[config.mk]
export PLATFORM = asap7
export DESIGN_NAME = decrypt_sequencer_flat
export DESIGN_NICKNAME = d
export VERILOG_FILES = /design/src/rtl/decrypt_sequencer_if.sv /design/src/rtl/decrypt_sequencer.sv /design/src/flat_wrapper.sv
export SDC_FILE = /design/constraint.sdc
export NUM_CORES = 1
export LEC_CHECK = 0
export ABC_CLOCK_PERIOD_IN_PS = 510
export BUFFER_PORTS_ARGS = -buffer_cell BUFx2_ASAP7_75t_R
export CAP_MARGIN = 10
export CORE_MARGIN = 0.75
export CORE_UTILIZATION = 50
export CORNER = TC
export DETAILED_ROUTE_END_ITERATION = 6
export PLACE_DENSITY = 0.8
export SLEW_MARGIN = 20
export SYNTH_ARGS = -nofsm -noshare
export SYNTH_HDL_FRONTEND = slang
export SYNTH_SLANG_ARGS = --single-unit
[constraint.sdc]
# times in ps, capacitances in fF
create_clock -name clk -period 510 [get_ports clk]
set_input_delay 51 -clock clk [delete_from_list [all_inputs] [get_ports clk]]
set_output_delay 51 -clock clk [all_outputs]
set_load 5 [all_outputs]
[src/rtl/decrypt_sequencer_if.sv]
// Port bundle for decrypt_sequencer: key write port, ciphertext stream, decrypt-stage feed.
// ct stream: a beat transfers on a rising edge where ct_valid & ct_ready; the source holds ct_data stable until then.
interface decrypt_sequencer_if #(
    parameter int CIPHERTEXT_WIDTH = 10,
    parameter int DIMENSION        = 10,
    parameter int AW               = $clog2(DIMENSION + 1)
);
    logic                        key_wr_en;
    logic [AW-1:0]               key_wr_addr;
    logic [CIPHERTEXT_WIDTH-1:0] key_wr_data;
    logic                        key_ready;
    logic                        ct_valid;
    logic [CIPHERTEXT_WIDTH-1:0] ct_data;
    logic                        ct_ready;
    logic [CIPHERTEXT_WIDTH-1:0] secretkey_entry;
    logic [CIPHERTEXT_WIDTH-1:0] ciphertext_entry;
    logic [DIMENSION:0]          row;
    logic                        stream_active;
    logic                        result_valid;
    logic [1:0]                  state_dbg;

    modport master (
        output key_wr_en, key_wr_addr, key_wr_data, ct_valid, ct_data,
        input  key_ready, ct_ready, secretkey_entry, ciphertext_entry, row,
               stream_active, result_valid, state_dbg
    );

    modport slave (
        input  key_wr_en, key_wr_addr, key_wr_data, ct_valid, ct_data,
        output key_ready, ct_ready, secretkey_entry, ciphertext_entry, row,
               stream_active, result_valid, state_dbg
    );
endinterface

[src/rtl/decrypt_sequencer.sv]
// Buffers one LWE ciphertext and streams key/ciphertext pairs row by row to the decrypt accumulator.
// Define DECRYPT_SEQ_PINGPONG_EN for two ciphertext buffers (load next while streaming current).
module decrypt_sequencer #(
    parameter int CIPHERTEXT_WIDTH = 10,
    parameter int DIMENSION        = 10,
    parameter int AW               = $clog2(DIMENSION + 1)
) (
    input logic           clk,
    input logic           rst_n,
    decrypt_sequencer_if.slave bus
);
    localparam int            N        = DIMENSION + 1;
    localparam int            ROW_W    = DIMENSION + 1;
    localparam logic [AW-1:0] LAST     = AW'(DIMENSION);
    localparam logic [ROW_W-1:0] ROW_IDLE = ROW_W'(DIMENSION);

    typedef enum logic [1:0] {LOAD = 2'd0, STREAM = 2'd1, DONE = 2'd2} state_e;

    state_e                      state_q, state_d;
    logic [AW-1:0]               cnt_q, cnt_d;
    logic [AW-1:0]               scnt_q, scnt_d;
    logic [CIPHERTEXT_WIDTH-1:0] key_q [N];
    logic [CIPHERTEXT_WIDTH-1:0] key_d [N];
    logic                        ct_ready_c, key_ready_c, ct_fire, load_done;
`ifdef DECRYPT_SEQ_PINGPONG_EN
    logic [CIPHERTEXT_WIDTH-1:0] buf_q [2][N];
    logic [CIPHERTEXT_WIDTH-1:0] buf_d [2][N];
    logic [1:0]                  full_q, full_d;
    logic                        wr_sel_q, wr_sel_d, rd_sel_q, rd_sel_d;
`else
    logic [CIPHERTEXT_WIDTH-1:0] buf_q [N];
    logic [CIPHERTEXT_WIDTH-1:0] buf_d [N];
`endif

    always_comb begin
        state_d   = state_q;
        cnt_d     = cnt_q;
        scnt_d    = scnt_q;
        key_d     = key_q;
        buf_d     = buf_q;
        load_done = 1'b0;
        bus.stream_active    = 1'b0;
        bus.result_valid     = 1'b0;
        bus.secretkey_entry  = '0;
        bus.ciphertext_entry = '0;
        bus.row              = ROW_IDLE;
`ifdef DECRYPT_SEQ_PINGPONG_EN
        full_d      = full_q;
        wr_sel_d    = wr_sel_q;
        rd_sel_d    = rd_sel_q;
        ct_ready_c  = !full_q[wr_sel_q];
        key_ready_c = (state_q == LOAD) && (cnt_q == '0) && (full_q == 2'b00);
`else
        ct_ready_c  = (state_q == LOAD);
        key_ready_c = (state_q == LOAD) && (cnt_q == '0);
`endif
        ct_fire = bus.ct_valid && ct_ready_c;

        if (ct_fire) begin
`ifdef DECRYPT_SEQ_PINGPONG_EN
            buf_d[wr_sel_q][cnt_q] = bus.ct_data;
`else
            buf_d[cnt_q] = bus.ct_data;
`endif
            if (cnt_q == LAST) begin
                cnt_d     = '0;
                load_done = 1'b1;
`ifdef DECRYPT_SEQ_PINGPONG_EN
                full_d[wr_sel_q] = 1'b1;
                wr_sel_d         = !wr_sel_q;
`endif
            end else begin
                cnt_d = cnt_q + 1'b1;
            end
        end

        // Out-of-range addresses have no key entry and are ignored.
        if (bus.key_wr_en && key_ready_c && (bus.key_wr_addr <= LAST)) begin
            key_d[bus.key_wr_addr] = bus.key_wr_data;
        end

        case (state_q)
            LOAD: begin
`ifdef DECRYPT_SEQ_PINGPONG_EN
                if (full_q[rd_sel_q] || (load_done && (wr_sel_q == rd_sel_q))) state_d = STREAM;
`else
                if (load_done) state_d = STREAM;
`endif
            end
            STREAM: begin
                bus.stream_active   = 1'b1;
                bus.row             = ROW_W'(scnt_q);
                bus.secretkey_entry = key_q[scnt_q];
`ifdef DECRYPT_SEQ_PINGPONG_EN
                bus.ciphertext_entry = buf_q[rd_sel_q][scnt_q];
`else
                bus.ciphertext_entry = buf_q[scnt_q];
`endif
                if (scnt_q == LAST) begin
                    scnt_d  = '0;
                    state_d = DONE;
                end else begin
                    scnt_d = scnt_q + 1'b1;
                end
            end
            DONE: begin
                bus.result_valid = 1'b1;
`ifdef DECRYPT_SEQ_PINGPONG_EN
                // The streamed buffer is released; jump straight to the other one if it is ready.
                full_d[rd_sel_q] = 1'b0;
                rd_sel_d         = !rd_sel_q;
                if (full_q[!rd_sel_q] || (load_done && (wr_sel_q != rd_sel_q))) state_d = STREAM;
                else state_d = LOAD;
`else
                state_d = LOAD;
`endif
            end
            default: state_d = LOAD;
        endcase
    end

    assign bus.ct_ready  = ct_ready_c;
    assign bus.key_ready = key_ready_c;
    assign bus.state_dbg = state_q;

    always_ff @(posedge clk) begin
        if (!rst_n) begin
            state_q <= LOAD;
            cnt_q   <= '0;
            scnt_q  <= '0;
            for (int i = 0; i < N; i++) key_q[i] <= '0;
`ifdef DECRYPT_SEQ_PINGPONG_EN
            full_q   <= 2'b00;
            wr_sel_q <= 1'b0;
            rd_sel_q <= 1'b0;
`endif
        end else begin
            state_q <= state_d;
            cnt_q   <= cnt_d;
            scnt_q  <= scnt_d;
            key_q   <= key_d;
`ifdef DECRYPT_SEQ_PINGPONG_EN
            full_q   <= full_d;
            wr_sel_q <= wr_sel_d;
            rd_sel_q <= rd_sel_d;
`endif
        end
    end

    // Buffer contents need no reset: a partial ciphertext is simply overwritten.
    always_ff @(posedge clk) begin
        buf_q <= buf_d;
    end
endmodule

[src/flat_wrapper.sv]
// flat-port wrapper written by rule: the top's interface ports become plain ports
module decrypt_sequencer_flat 
#(
    parameter int CIPHERTEXT_WIDTH = 10,
    parameter int DIMENSION        = 10,
    parameter int AW               = $clog2(DIMENSION + 1)
)
  (clk, rst_n, bus_key_wr_en, bus_key_wr_addr, bus_key_wr_data, bus_ct_valid, bus_ct_data, bus_key_ready, bus_ct_ready, bus_secretkey_entry, bus_ciphertext_entry, bus_row, bus_stream_active, bus_result_valid, bus_state_dbg);
  decrypt_sequencer_if #(.CIPHERTEXT_WIDTH(CIPHERTEXT_WIDTH), .DIMENSION(DIMENSION), .AW(AW)) bus_i ();
  input logic clk;
  input logic rst_n;
  input wire logic [$bits(bus_i.key_wr_en)-1:0] bus_key_wr_en;
  input wire logic [$bits(bus_i.key_wr_addr)-1:0] bus_key_wr_addr;
  input wire logic [$bits(bus_i.key_wr_data)-1:0] bus_key_wr_data;
  input wire logic [$bits(bus_i.ct_valid)-1:0] bus_ct_valid;
  input wire logic [$bits(bus_i.ct_data)-1:0] bus_ct_data;
  output wire logic [$bits(bus_i.key_ready)-1:0] bus_key_ready;
  output wire logic [$bits(bus_i.ct_ready)-1:0] bus_ct_ready;
  output wire logic [$bits(bus_i.secretkey_entry)-1:0] bus_secretkey_entry;
  output wire logic [$bits(bus_i.ciphertext_entry)-1:0] bus_ciphertext_entry;
  output wire logic [$bits(bus_i.row)-1:0] bus_row;
  output wire logic [$bits(bus_i.stream_active)-1:0] bus_stream_active;
  output wire logic [$bits(bus_i.result_valid)-1:0] bus_result_valid;
  output wire logic [$bits(bus_i.state_dbg)-1:0] bus_state_dbg;
  assign bus_i.key_wr_en = bus_key_wr_en;
  assign bus_i.key_wr_addr = bus_key_wr_addr;
  assign bus_i.key_wr_data = bus_key_wr_data;
  assign bus_i.ct_valid = bus_ct_valid;
  assign bus_i.ct_data = bus_ct_data;
  assign bus_key_ready = bus_i.key_ready;
  assign bus_ct_ready = bus_i.ct_ready;
  assign bus_secretkey_entry = bus_i.secretkey_entry;
  assign bus_ciphertext_entry = bus_i.ciphertext_entry;
  assign bus_row = bus_i.row;
  assign bus_stream_active = bus_i.stream_active;
  assign bus_result_valid = bus_i.result_valid;
  assign bus_state_dbg = bus_i.state_dbg;
  decrypt_sequencer #(.CIPHERTEXT_WIDTH(CIPHERTEXT_WIDTH), .DIMENSION(DIMENSION), .AW(AW)) u_core (.clk(clk), .rst_n(rst_n), .bus(bus_i));
endmodule
* Word-level counts from Yosys, hierarchy flattened
Index checks and enable logic that the tools add are counted.
** Storage, ports and cells
- Register bits :: 230
- Output and inout bits :: 37
** Operators by class
- $add $sub $neg :: 2
- Order comparisons :: 6
- Eq/ne operators :: 6
- Muxes and demuxes :: 24
- Bitwise gates (word level) :: 3
- Reduce and logical (&&, ||, !) cells :: 9
** Operators with widths (count)
- $bwmux 110 :: 2
- $bmux 10 s4 :: 2
- $demux 10 s4 :: 2
- $mux 10 :: 8
- $ge 5x5->1 const B :: 3
- $not 4->5 :: 3
- $mux 4 :: 3
- $lt 5x1->1 const B :: 2
- $add 4x1->4 const B :: 2
- $eq 4x4->1 const B :: 2
- $logic_and 1x1->1 :: 6
- $le 4x4->1 const B :: 1
- $logic_not 4->1 :: 1
- $mux 1 :: 4
- $mux 2 :: 2
- $ne 2x1->1 const B :: 2
- $pmux 2 s2 :: 1
- $eq 2x1->1 const B :: 1
- $eq 2x2->1 const B :: 1
- $logic_not 2->1 :: 1
- $reduce_and 2->1 :: 1

* Logic depth before layout (Yosys ltp)
Gate-level depths: netlist of run 1.
- Depth after elaboration :: 6
- Mapped depth :: 7
- Mapped depth without buffers :: 5

* Least setup slack after synthesis of run 1
No wires, ideal clock.
- Path kind :: register -> output
- Start :: register u_core.state_q[0] (netlist: u_core.bus.state_dbg[0])
- End :: output port bus_ciphertext_entry[0]
- Arrival :: 248.5 ps
- Path slack :: 210.5 ps
- Stages on the path, launching flop included :: 7
- Path buffers :: 3
- Path through :: DFFHQNx1 BUFx6f INVx1 NAND2x1 BUFx2 BUFx2 OAI22x1
** On the way
- Word-level cells in the longest chain between the ends :: 2
** Ends and longest elaborated chain
- from (decl) :: line decrypt_sequencer.sv:19 : state_e state_q, state_d;
- from (signal assigned) :: line decrypt_sequencer.sv:138 : state_q <= state_d;
- $eq 2x1->1 :: line decrypt_sequencer.sv:82 : case (state_q)
- $mux 10 :: line decrypt_sequencer.sv:82
- to (decl) :: line flat_wrapper.sv:20 : output wire logic [$bits(bus_i.ciphertext_entry)-1:0] bus_ciphertext_entry;
Every way passes these cells.

* Worst setup path after layout of run 1
- Start :: register u_core.scnt_q[1]
- End :: output port bus_secretkey_entry[1]
** On the way
- Word-level cells in the longest chain between the ends :: 5
** Ends and longest elaborated chain
- from (decl) :: line decrypt_sequencer.sv:21 : logic [AW-1:0] scnt_q, scnt_d;
- from (signal assigned) :: line decrypt_sequencer.sv:140 : scnt_q <= scnt_d;
- $not 4->5 (implied by the code) :: line decrypt_sequencer.sv:93 : bus.secretkey_entry = key_q[scnt_q];
- $bmux 10 s4 :: line decrypt_sequencer.sv:93
- $mux 10 (implied by the code) (2 in a row) :: line decrypt_sequencer.sv:93
- $mux 10 :: line decrypt_sequencer.sv:82
- to (decl) :: line flat_wrapper.sv:19 : output wire logic [$bits(bus_i.secretkey_entry)-1:0] bus_secretkey_entry;
Every way passes these cells. The select of a mux whose other input is x is not followed.

==> metrics.txt, run 1 <==
synthesized area per cell 0.1270 um2; Detailed Routing Iterations Pass 1 4; die width 19.56 um; Yosys top cell area share 41.11%; most common cell in the netlist AO21x1; row cnt 66; Inst Count DP 1360; synthesized cell area 163.1 um2; critical path launch point type flip-flop; GP Congestion 0.5470; crit path max-delay cell type NAND2x1; Area contributors post-synth DFFHQNx1 41%, AO21x1 13%, OA211x2 8.0%; RSZ-0062 raised after global routing false; Worst Hold Class in -> reg; fin crit share 92.00%; DR WL M4 399 um; flops & latches, synth 230; core area 321.4 um2; DR top layer M5; VDD IR-drop max 2083 uV; I/O pin total 65; post-route ant nets 0; max cap viols 0; share of layout cells above drive strength 1 36.72%; WL M2 1329 um; largest net degree at the start of global routing 105; clk root buf BUFx4; Synth area leader DFFHQNx1; worst skew pair latency 97 ps; DP HPWL 2018 um; CTS sink count 230; asr flop ratio synth 0%; initial detailed-routing violation count 373; CTS Buf Count 26; GRT Residual Overflow 0; TritonCTS clock tree done; port buffer count 57; routed wl M3 1566 um; Worst Skew 7.054 ps; total vias in the final route 11449; Initial Util 50.76%; nets@finish 1300; warning count from the yosys run 1; Crit Path Category reg -> out; Final Max Slew Viols 0; Power Density 7226 nW/um2; Hold Fails Final Rpt 0; die height 19.56 um; CTS Buffer Depth 3; final wirelength 3350 um; first-pass GRT wire length 5247 um; largest delay contributor family on the critical path simple AND/OR/NAND/NOR gates; critical-path cell list AND2x2 > NAND2x1 > OA22x2 > OAI22x1 > BUFx2; Slew HR 35.86%; drt wl/cell 2.359 um; Worst-path clk slew 16 ps; worst-path maximum fanout 21; # H-tree levels 1; Fmax 2131 MHz; # DRC 0; setup tns final 0 ps; endpoints failing setup 0; Synth Instances 1285; vias in the first global route 10052; Worst-Margin Slew 205.2 ps; critical path data arrival time 418 ps; # Post-CTS Setup Buffers 0; crit-path max cell delay 88 ps; sequential element share of the synthesized area 41.11%; CP endpoint kind primary output; outcome finished, final reports clean; Yosys cell types 31; Vias/cell 8.063; Layout area overhead 3.816%; DIE AREA 382.7 um2; top cells by count, synth 242 x AO21x1, 230 x DFFHQNx1, 126 x INVx1, 115 x BUFx2, 112 x OA211x2; GRT Overall Usage 10.33%; Post-Layout Cell Count 1420; Top FF cell, synth DFFHQNx1; Lkg Pwr 168.5 nW; Worst EP required 459 ps; setup ws final 40.80 ps; min Tclk post-route 469.2 ps; Buf+Inv Stages, Crit Path 1; post-placement setup slack 114.7 ps; diodes inserted 0
## metal layers
layer  global-route usage, %  vias to the layer above
M3                     20.17                      783
M1                         -                     4386
M4                     1.988                       69
M6                         0                        0
M2                     26.63                     6211
M5                     1.491                        0
M7                         0                        -
## report_power, final
group | total (mW) | switching (mW) | internal [mW]
registers | 0.652 | 0.0329 | 0.619
clock network | 0.394 | 0.183 | 0.211
logic | 0.178 | 0.0732 | 0.105
total | 1.22 | 0.289 | 0.935
## registers in the layout, summed over array words and instances, names as in the netlist
name                  count
u_core.scnt_q             4
u_core.bus.state_dbg      2
u_core.cnt_q              4
u_core.buf_q            110
u_core.key_q            110
## cells in the final DEF (no fill, tap or decap), drive strengths merged, types with 12 or more instances in the layout
master	instances
AO21	242
DFFHQN	230
BUF	127
INV	126
OA211	112
AND2	112
NAND2	85
OA21	76
NOR2	44
AO221	40
OA22	20
OAI22	20
OR2	12
## cells by family (layout without fill, tap and decap cells)
kind of cell,count (synthesis),count (layout),synth area share [%]
simple gates,285,285,15.91
xor+xnor,2,2,0.1966
buf+inv,256,253,9.733
flops,230,230,41.11
other cells,1,7,0.02681
compound gates,511,511,33.02
## final cells by class
type,count,area [um2]
multi-input combinational,798,80.20
sequential,230,67.08
clock buffer,44,6.007
tie,7,0.3062
inverter,126,5.540
tap,132,3.849
fill,1591,152.0
timing repair buffer,83,6.371
## stage by stage
| stage | total power, mW | hold WS (ps) | cell area, um2 | util [%] |
|---|---|---|---|---|
| global placement | 0.8423 | 64.62 | 162.1 | 50.44 |
| global route | 1.252 | 0.07888 | 169.4 | 52.69 |
| floorplan | 0.8320 | 59.21 | 163.4 | - |
| finish | 1.224 | 3.377 | 169.4 | 52.69 |
| CTS | 1.222 | 1.565 | 168.9 | 52.54 |
| detailed placement | 0.8436 | 64.63 | 162.1 | 50.44 |
## timing repair
action,CTS,global route
setup endpoints to repair,0,8
hold buffers,10,6
resized for setup,0,1
endpoints found under the hold margin,110,9
## path summary, 6_finish.rpt
path         slack, ps  depth (start not counted)                endpoint               start
min                  3                          2        u_core.key_q[66]  bus_key_wr_data[6]
min reg2reg         65                          2        u_core.buf_q[44]    u_core.buf_q[44]
max                 41                          5  bus_secretkey_entry[1]    u_core.scnt_q[1]
max reg2reg        135                          5        u_core.key_q[47]     u_core.cnt_q[3]
(Power assumes the default switching activity.)
==> run 2, diff against run 1 <==
--- a/config.mk
+++ b/config.mk
@@ -8,10 +8,10 @@
 export ABC_CLOCK_PERIOD_IN_PS = 510
 export BUFFER_PORTS_ARGS = -buffer_cell BUFx2_ASAP7_75t_R
 export CAP_MARGIN = 10
-export CORE_MARGIN = 0.75
 export CORE_UTILIZATION = 50
 export CORNER = TC
 export DETAILED_ROUTE_END_ITERATION = 6
+export GPL_TIMING_DRIVEN = 1
 export PLACE_DENSITY = 0.8
 export SLEW_MARGIN = 20
 export SYNTH_ARGS = -nofsm -noshare
==> metrics.txt, run 2 (synthesis results as in run 1) <==
I/O pin total 65 (unchanged); die width 20.06 um (+2.6%); Fillers 1534 (-3.6%); worst skew pair latency 99 ps (+2 ps); first-pass GRT wire length 5267 um (+0.38%); setup tns final 0 ps (unchanged); diodes inserted 0 (unchanged); vias in the first global route 10070 (+0.18%); GP Congestion 0.5659 (+3.5%); clk root buf BUFx4; port buffer count 57 (unchanged); Power Density 7330 nW/um2 (+1.4%); CTS sink count 230 (unchanged); Worst Skew 7.230 ps (+0.1763 ps); Fmax 2084 MHz (-2.2%); die height 20.06 um (+2.6%); final wirelength 3412 um (+1.9%); Initial Util 50.76% (unchanged); critical path launch point type flip-flop; Crit Path Category reg -> out; fin crit share 94.09% (+2.1 points); biggest regs u_core.buf_q x110, u_core.key_q x110; GRT Overall Usage 9.902% (-0.42 points); most frequent cells in the layout 242 x AO21x1, 229 x DFFHQNx1, 125 x INVx1; outcome finished, final reports clean; row cnt 66 (unchanged); Hold Fails Final Rpt 0 (unchanged); Vias/cell 7.978 (-1.1%); CTS Buffer Depth 3 (unchanged); # H-tree levels 1 (unchanged); min Tclk post-route 479.8 ps (+10.64 ps); DP HPWL 2100 um (+4.1%); largest net degree at the start of global routing 121 (+15%); max cap viols 0 (unchanged); Worst Hold Class in -> reg; nets@finish 1299 (-0.077%); Lkg Pwr 168.7 nW (+0.13%); GRT Residual Overflow 0 (unchanged); Final Core Density 52.78% (+0.086 points); worst-path maximum fanout 21 (unchanged); Final Max Slew Viols 0 (unchanged); drt wl/cell 2.398 um (+1.6%); Worst-Margin Slew 210.8 ps (+5.546 ps); Detailed Routing Iterations Pass 1 4 (unchanged); initial detailed-routing violation count 328 (-12%); commonest non-fill, non-tap cell in the layout AO21x1; endpoints failing setup 0 (unchanged); VDD IR-drop max 3123 uV (+50%); Slew HR 34.13% (-1.7 points); post-route ant nets 0 (unchanged); RSZ-0062 raised after global routing false; CP endpoint kind primary output; Layout area overhead 3.986%; critical path data arrival time 429 ps (+11 ps); DIE AREA 402.5 um2 (+5.2%); core area 321.4 um2 (unchanged); # DRC 0 (unchanged); total vias in the final route 11352 (-0.85%); TritonCTS clock tree done; CTS Buf Count 27 (+3.8%); share of layout cells above drive strength 1 36.79% (+0.070 points); Worst EP required 459 ps (about the same); Worst-path clk slew 16 ps (about the same)
## run 2: repair_timing
item / 4_1_cts / 5_1_grt
hold buffers: 14 / 1
setup buffers: 0 / 0
resized for setup: 0 / 0
hold endpoints to repair: 120 / 5
## run 2: report_power, final
| part | total [mW] | internal, mW | leakage, nW | switching, mW |
|---|---|---|---|---|
| Sequential | 0.652 | 0.619 | 50.6 | 0.0327 |
| Clock | 0.412 | 0.223 | 8.26 | 0.189 |
| Combinational | 0.179 | 0.105 | 110 | 0.0745 |
## run 2: worst paths after layout
kind / depth (start not counted) / startpoint / to / slack [ps]
worst max-delay path: 5 / u_core.scnt_q[1] / bus_ciphertext_entry[0] / 30
worst min-delay path: 2 / bus_key_wr_data[8] / u_core.key_q[48] / 3
worst max register to register: 5 / u_core.cnt_q[3] / u_core.key_q[41] / 145
worst min register to register: 2 / u_core.buf_q[42] / u_core.buf_q[42] / 65
## run 2: cell type report
class	count	area, um2	area share, %
tie cells	7	0.3062	0.1805
inverters	126	5.540	3.266
multi-input cells	798	80.15	47.25
flip-flops and latches	230	67.08	39.54
clock buffers	47	6.313	3.722
repair buffers	81	6.211	3.661
clock inverters	2	0.1895	0.1117
well taps	132	3.849	2.269
## run 2: routing by layer
layer / share of wire, % / global-route usage (%) / wire length (um) / vias up
M7: 0 / 0 / 0 / -
M6: 0 / 0 / 0 / 0
M5: 2.0 / 1.656 / 67 / 0
M4: 12 / 2.270 / 414 / 72
M3: 46 / 19.10 / 1574 / 804
M2: 40 / 25.19 / 1355 / 6088
M1: - / - / - / 4388
## run 2: critical path: stages (launching register included)
cell      delay (ps)
DFFHQNx1          74
AND2x2            62
NAND2x1           92
OA22x2            45
OAI22x1           13
BUFx2             37
## run 2: stage by stage
stage	hold slack [ps]	cells	setup slack [ps]	power (mW)	area, um2
after floorplan	59.21	1291	210.5	0.8320	163.4
after global placement	64.79	1359	150.7	0.8434	162.0
after detailed placement	64.62	1359	145.6	0.8446	162.0
after CTS	0.3354	1422	40.58	1.243	169.6
after global routing	0.3966	1423	22.60	1.272	169.6
final	2.763	1423	30.16	1.243	169.6
